$ cat src/rtl/p2s_sda_tx_if.sv
// Handshake and serial-link signals of the scl/sda nibble transmitter.
// The master side supplies nibbles; the slave side is the transmitter.
interface p2s_sda_tx_if;
    logic [3:0] din;
    logic       din_valid;
    logic       din_ready;
    logic       busy;
    logic       scl;
    logic       sda;

    modport master (
        output din,
        output din_valid,
        input  din_ready,
        input  busy,
        input  scl,
        input  sda
    );

    modport slave (
        input  din,
        input  din_valid,
        output din_ready,
        output busy,
        output scl,
        output sda
    );
endinterface

$ cat src/rtl/p2s_sda_tx.sv
// Nibble transmitter: prime pulse after reset, then framed transfers of
// start, 4 data bits MSB first, one trailer clock with sda low, and stop.
module p2s_sda_tx #(
    parameter int HALF = 4
) (
    input  logic          clk,
    input  logic          rst,
    p2s_sda_tx_if.slave   bus
);

    typedef enum logic [3:0] {
        S_RESET,
        S_PRIME_L,
        S_PRIME_H,
        S_IDLE,
        S_START,
        S_BIT_L,
        S_BIT_H,
        S_TRL_L,
        S_TRL_H,
        S_STOP
    } state_t;

    state_t     state_reg, state_next;
    logic [7:0] phase_reg, phase_next;
    logic [1:0] bit_reg, bit_next;
    logic [3:0] shift_reg, shift_next;
    logic       scl_reg, scl_next;
    logic       sda_reg, sda_next;
    logic       ready_reg, ready_next;
    logic       busy_reg, busy_next;
    logic       phase_done;

    assign phase_done = (phase_reg == 8'(HALF - 1));

    always_comb begin
        state_next = state_reg;
        phase_next = phase_reg;
        bit_next   = bit_reg;
        shift_next = shift_reg;

        case (state_reg)
            S_RESET: begin
                state_next = S_PRIME_L;
                phase_next = 8'd0;
            end
            S_IDLE: begin
                // ready is high in IDLE, so valid alone completes the handshake
                if (bus.din_valid) begin
                    state_next = S_START;
                    shift_next = bus.din;
                    bit_next   = 2'd3;
                    phase_next = 8'd0;
                end
            end
            default: begin
                if (phase_done) begin
                    phase_next = 8'd0;
                    case (state_reg)
                        S_PRIME_L: state_next = S_PRIME_H;
                        S_PRIME_H: state_next = S_IDLE;
                        S_START:   state_next = S_BIT_L;
                        S_BIT_L:   state_next = S_BIT_H;
                        S_BIT_H: begin
                            if (bit_reg == 2'd0) begin
                                state_next = S_TRL_L;
                            end else begin
                                state_next = S_BIT_L;
                                bit_next   = bit_reg - 2'd1;
                                shift_next = {shift_reg[2:0], 1'b0};
                            end
                        end
                        S_TRL_L:   state_next = S_TRL_H;
                        S_TRL_H:   state_next = S_STOP;
                        S_STOP:    state_next = S_IDLE;
                        default:   state_next = S_RESET;
                    endcase
                end else begin
                    phase_next = phase_reg + 8'd1;
                end
            end
        endcase
    end

    // Outputs are decoded from the next state so they register alongside it.
    always_comb begin
        scl_next   = 1'b1;
        sda_next   = 1'b1;
        ready_next = 1'b0;
        busy_next  = 1'b0;
        case (state_next)
            S_PRIME_L: scl_next = 1'b0;
            S_IDLE:    ready_next = 1'b1;
            S_START: begin
                sda_next  = 1'b0;
                busy_next = 1'b1;
            end
            S_BIT_L: begin
                scl_next  = 1'b0;
                sda_next  = shift_next[3];
                busy_next = 1'b1;
            end
            S_BIT_H: begin
                sda_next  = shift_next[3];
                busy_next = 1'b1;
            end
            S_TRL_L: begin
                scl_next  = 1'b0;
                sda_next  = 1'b0;
                busy_next = 1'b1;
            end
            S_TRL_H: begin
                sda_next  = 1'b0;
                busy_next = 1'b1;
            end
            S_STOP:    busy_next = 1'b1;
            default: begin
                scl_next = 1'b1;
            end
        endcase
    end

    always_ff @(posedge clk) begin
        if (rst) begin
            state_reg <= S_RESET;
            phase_reg <= 8'd0;
            bit_reg   <= 2'd0;
            shift_reg <= 4'd0;
            scl_reg   <= 1'b1;
            sda_reg   <= 1'b1;
            ready_reg <= 1'b0;
            busy_reg  <= 1'b0;
        end else begin
            state_reg <= state_next;
            phase_reg <= phase_next;
            bit_reg   <= bit_next;
            shift_reg <= shift_next;
            scl_reg   <= scl_next;
            sda_reg   <= sda_next;
            ready_reg <= ready_next;
            busy_reg  <= busy_next;
        end
    end

    assign bus.scl       = scl_reg;
    assign bus.sda       = sda_reg;
    assign bus.din_ready = ready_reg;
    assign bus.busy      = busy_reg;

endmodule

$ cat src/flat_wrapper.sv
// flat-port wrapper written by rule: the top's interface ports become plain ports
module p2s_sda_tx_flat 
#(
    parameter int HALF = 4
)
  (clk, rst, bus_din, bus_din_valid, bus_din_ready, bus_busy, bus_scl, bus_sda);
  p2s_sda_tx_if bus_i ();
  input  logic clk;
  input  logic rst;
  input wire logic [$bits(bus_i.din)-1:0] bus_din;
  input wire logic [$bits(bus_i.din_valid)-1:0] bus_din_valid;
  output wire logic [$bits(bus_i.din_ready)-1:0] bus_din_ready;
  output wire logic [$bits(bus_i.busy)-1:0] bus_busy;
  output wire logic [$bits(bus_i.scl)-1:0] bus_scl;
  output wire logic [$bits(bus_i.sda)-1:0] bus_sda;
  assign bus_i.din = bus_din;
  assign bus_i.din_valid = bus_din_valid;
  assign bus_din_ready = bus_i.din_ready;
  assign bus_busy = bus_i.busy;
  assign bus_scl = bus_i.scl;
  assign bus_sda = bus_i.sda;
  p2s_sda_tx #(.HALF(HALF)) u_core (.clk(clk), .rst(rst), .bus(bus_i));
endmodule
$ cat config.mk
export PLATFORM = asap7
export DESIGN_NAME = p2s_sda_tx_flat
export DESIGN_NICKNAME = d
export VERILOG_FILES = /design/src/rtl/p2s_sda_tx_if.sv /design/src/rtl/p2s_sda_tx.sv /design/src/flat_wrapper.sv
export SDC_FILE = /design/constraint.sdc
export NUM_CORES = 1
export LEC_CHECK = 0
export BUFFER_PORTS_ARGS = -buffer_cell BUFx4_ASAP7_75t_R
export CAP_MARGIN = 20
export CORE_AREA = 1 1 8.1 6.9
export CORNER = BC
export DETAILED_ROUTE_END_ITERATION = 8
export DIE_AREA = 0 0 9.1 7.9
export MAX_ROUTING_LAYER = M5
export PLACE_DENSITY = 0.69
export SYNTH_ARGS = -nofsm -noshare
export SYNTH_HDL_FRONTEND = slang
export SYNTH_SLANG_ARGS = --single-unit
$ cat constraint.sdc
# times in ps, capacitances in fF
create_clock -name clk -period 425 [get_ports clk]
set_clock_uncertainty 5 [all_clocks]
set_input_delay 21.25 -clock clk [delete_from_list [all_inputs] [get_ports clk]]
set_output_delay 21.25 -clock clk [all_outputs]
set_load 2 [all_outputs]
# Word level (Yosys, flattened, before mapping)
# Cells that the tools add are included.
[word_totals]
regBits = 22
out_inout_bits = 4
elab_cells = 64
[classes]
addsub = 2
n_eq_ne = 20
mux = 22
n_bitwise = 1
reduce_logical = 10
[op_table]
columns = ["op", "n"]
rows = [
  ["$eq 4x3->1 const B", 8],
  ["$pmux 4 s7", 1],
  ["$mux 4", 6],
  ["$eq 4x4->1 const B", 4],
  ["$mux 8", 2],
  ["$pmux 4 s2", 2],
  ["$pmux 8 s2", 1],
  ["$eq 4x2->1 const B", 3],
  ["$mux 2", 5],
  ["$add 8x1->8 const B", 1],
  ["$eq 4x1->1 const B", 2],
  ["$eq 8x2->1 const B", 1],
  ["$reduce_or 3->1", 2],
  ["$reduce_or 6->1", 1],
  ["$reduce_and 5->1", 1],
  ["$logic_not 4->1", 1],
  ["$ne 2x2->1 const B", 2],
  ["$pmux 2 s2", 1],
  ["$reduce_bool 2->1", 2],
  ["$reduce_or 2->1", 2],
  ["$mux 1", 3],
  ["$logic_not 2->1", 1],
  ["$pmux 1 s2", 1],
  ["$sub 2x1->2 const B", 1],
  ["$not 1->1", 1],
]

# Depth between registers and ports, before layout
[depth]
ltp_word = 8
mapped_depth = 8
ltp_nobuf = 6

# Worst setup path after synthesis
# OpenSTA, ideal clock, no wires.
[synth_path]
path_type = "register to register"
start = "reg u_core.state_reg[0]"
end = "reg u_core.phase_reg[7]"
setup_ps = 15.0
t_arrival_ps = 202.5
slack_ps = 202.5
stages_incl_launch_ff = 7
period_less_slack_ps = 222.5
cell_sequence = "DFFHQNx1 -> INVx1 -> AND5x1 -> OR5x1 -> OR4x1 -> XOR2x2 -> AND2x2"
[synth_via]
elab_chain_cells = 2
elab_cells_between_ends = 4
cone_classes = "2 x eq/ne; 1 x mux; 1 x reduce/logical"
[synth_lines]
columns = ["item", "line_no", "source"]
rows = [
  ["start: declaration", "p2s_sda_tx.sv:24", "state_t state_reg, state_next;"],
  ["start signal: assignment", "p2s_sda_tx.sv:134", "state_reg <= state_next;"],
  ["$eq 4x2->1 / $logic_not 4->1 (equally long branches)", "p2s_sda_tx.sv:42", "case (state_reg)"],
  ["$pmux 8 s2 / $ne 2x2->1 (equally long branches)", "--", ""],
  ["end signal: assignment", "p2s_sda_tx.sv:135", "phase_reg <= phase_next;"],
  ["end: declaration", "p2s_sda_tx.sv:25", "logic [7:0] phase_reg, phase_next;"],
]
# Parallel ways exist; a longest one is shown, timed or not.
# A chain may end at the register's enable or synchronous reset.

# Worst setup path after layout
# Ends and elaborated chain as after synthesis.

==> flow_summary.json <==
{
  "syn_area_per_cell_um2": 0.131,
  "synthMostInstantiatedCell": "DFFHQNx1",
  "power.leakage_nw": 12.9,
  "max_cap_viol_count": 0,
  "critPathBufInv": 1,
  "instances_no_fill": 199,
  "cts_tree": "done",
  "tightest_slew_ps": 79.1,
  "ios": 11,
  "post_cts_resized": 0,
  "die_area_um2": 71.9,
  "finalCritPeriodShare_pct": 63.3,
  "nets": 165,
  "critPathRequiredTime_ps": 449,
  "synth.area.top_cells": "DFFHQNx1, AND2x2, AND3x1",
  "fillers": 191,
  "drt_iter0_drc": 44,
  "numPlacedInstances": 193,
  "dp_slack_ps": 157,
  "fin_util_pct": 52.7,
  "grtUsagem4_pct": 2.55,
  "drive_gt1_share_pct": 28.7,
  "synth_top_area_share_pct": 33.1,
  "grt_remaining_overflow": 0,
  "grt_use_m2_pct": 13.1,
  "hpwl_um": 230,
  "synth_seq_area_share_pct": 33.1,
  "syn_nets": 155,
  "post_drt_wl_per_cell_um": 1.52,
  "grt_pass1_vias": 1124,
  "grt.busiest_layer": "M2",
  "gp_congestion": 0.521,
  "via_count": 1308,
  "netlist_area_um2": 19.4,
  "slew_headroom_pct": 75.3,
  "async_flop_share_pct": 0,
  "clock-root-buffer": "BUFx2",
  "die_x_um": 9.10,
  "hp-class": "primary input to flip-flop",
  "ys_types": 33,
  "end_kind": "flip-flop",
  "postCtsSetupBuffers": 0,
  "rows": 21,
  "diodes": 0,
  "path_class": "flip-flop to flip-flop",
  "ff_latch_area_um2": 6.42,
  "ir_worst_vdd_mv": 1.53,
  "drc": 0,
  "synthesis.instances": 148,
  "grt_max_degree": 14,
  "cts.hold.buffers_added": 1,
  "dr.pass1.iters": 2,
  "clock_sinks": 22,
  "total_power_w": 0.000135,
  "track_usage_pct": 7.45,
  "finalSetupViolations": 0,
  "setup_tns_ps": 0,
  "yosysTopAreaCell": "DFFHQNx1",
  "synth_top_flop_cell": "DFFHQNx1",
  "ys_seq_elements": 22,
  "slowest_stage": "DFFHQNx1",
  "path_max_fanout": 13,
  "max_freq_mhz": 3710,
  "rsz0062_at_grt": "no",
  "clkTransAtPathRegs_ps": 27,
  "hold_viol": 0,
  "largest_reg_flops": 8,
  "multiInputGateArea_um2": 11.2,
  "startpoint_type": "flip-flop",
  "port_buffers": 10,
  "wirelength_um": 303,
  "status": "finished, final reports clean",
  "finalCriticalPeriod_ps": 269,
  "die_y_um": 7.90,
  "power_density_nw_per_um2": 6390,
  "start_util_pct": 48.3,
  "setup_slack_ps": 156,
  "critPathTopFamily": "simple AND/OR/NAND/NOR gates",
  "arrival_ps": 293,
  "htree_levels": 1,
  "clk_path_buf_depth": 2,
  "crit_chain": "INVx1, AND5x1, OR5x1, OR4x1, XOR2x2, AND2x2",
  "yosysWarnings": 1,
  "max_stage_delay_ps": 73,
  "ant_nets": 0,
  "use_m3_pct": 10.8,
  "viasPerCell": 6.57,
  "grt_pass1_wl_um": 505,
  "yosys-top-cells-count": "DFFHQNx1, INVx1, AND2x2, AND3x1, NOR2x1",
  "core_area_um2": 40.1,
  "drv_slew": 0,
  "cts_buffers": 3,
  "insertion_delay_ps": 36,
  "synthToLayoutAreaGrowth_pct": 9.03
}
[stage by stage]
step | area, µm² | hold WS [ps]
3_5_place_dp | 20.6 | 39.4
4_1_cts | 21.1 | 0.0807
3_3_place_gp | 20.6 | 39.1
2_1_floorplan | 19.4 | 21.3
5_1_grt | 21.1 | 9.98
6_report | 21.1 | 10.3
[area by class of cell]
class,count,area share (%)
multi-input combinational,101,53.0
inverter,18,3.73
tap,42,5.80
sequential,22,30.4
timing repair buffer,12,5.52
clock buffer,4,1.59
[cells in the final DEF, fill, tap and decap left out, types with 4 or more instances in the layout]
cell and n:
BUFx2 5, AND3x1 13, BUFx4 10, NAND2x1 4
INVx1 18, NOR2x1 10, AND2x2 13, OR4x1 4
DFFHQNx1 22, AOI211x1 6, AO21x1 7, AOI21x1 5
OAI21x1 5, AND5x1 4
[power breakdown]
part           internal [W]  total [W]  switching (W)
clock network     0.0000153  0.0000392      0.0000239
logic            0.00000720  0.0000142     0.00000700
registers         0.0000790  0.0000816     0.00000260
total              0.000101   0.000135      0.0000335
[kinds of logic (layout without fill, tap and decap cells)]
family | after synthesis | after routing | share of synthesized area, %
AND/OR/NAND/NOR | 64 | 64 | 33.1
flip-flops | 22 | 22 | 33.1
AO/OA/AOI/OAI | 34 | 34 | 22.2
buffers and inverters | 25 | 34 | 9.10
XOR/XNOR | 3 | 3 | 2.48
[metal layers]
| layer | wire (µm) | vias up |
|---|---|---|
| M7 | 0 | - |
| M6 | 0 | 0 |
| M5 | 6 | 0 |
| M4 | 24 | 8 |
| M3 | 144 | 54 |
| M2 | 128 | 699 |
| M1 | - | 547 |
[final timing paths]
kind	start	to	slack (ps)	cells past startpoint
setup / recovery	u_core.state_reg[0]$_SDFF_PP0_	u_core.phase_reg[7]$_SDFFE_PP0P_	156	6
setup reg to reg	u_core.state_reg[0]$_SDFF_PP0_	u_core.phase_reg[7]$_SDFFE_PP0P_	156	6
hold / removal	rst	u_core.phase_reg[2]$_SDFFE_PP0P_	10	3
hold reg to reg	u_core.shift_reg[0]$_SDFFE_PP0P_	u_core.shift_reg[0]$_SDFFE_PP0P_	41	2
[worst register-to-register path: stages (launching register included)]
cell and delay, ps:
DFFHQNx1 73, INVx1 31, AND5x1 32, OR5x1 48
OR4x1 35, XOR2x2 26, AND2x2 14
No activity file was read; power rests on OpenSTA's default activity.
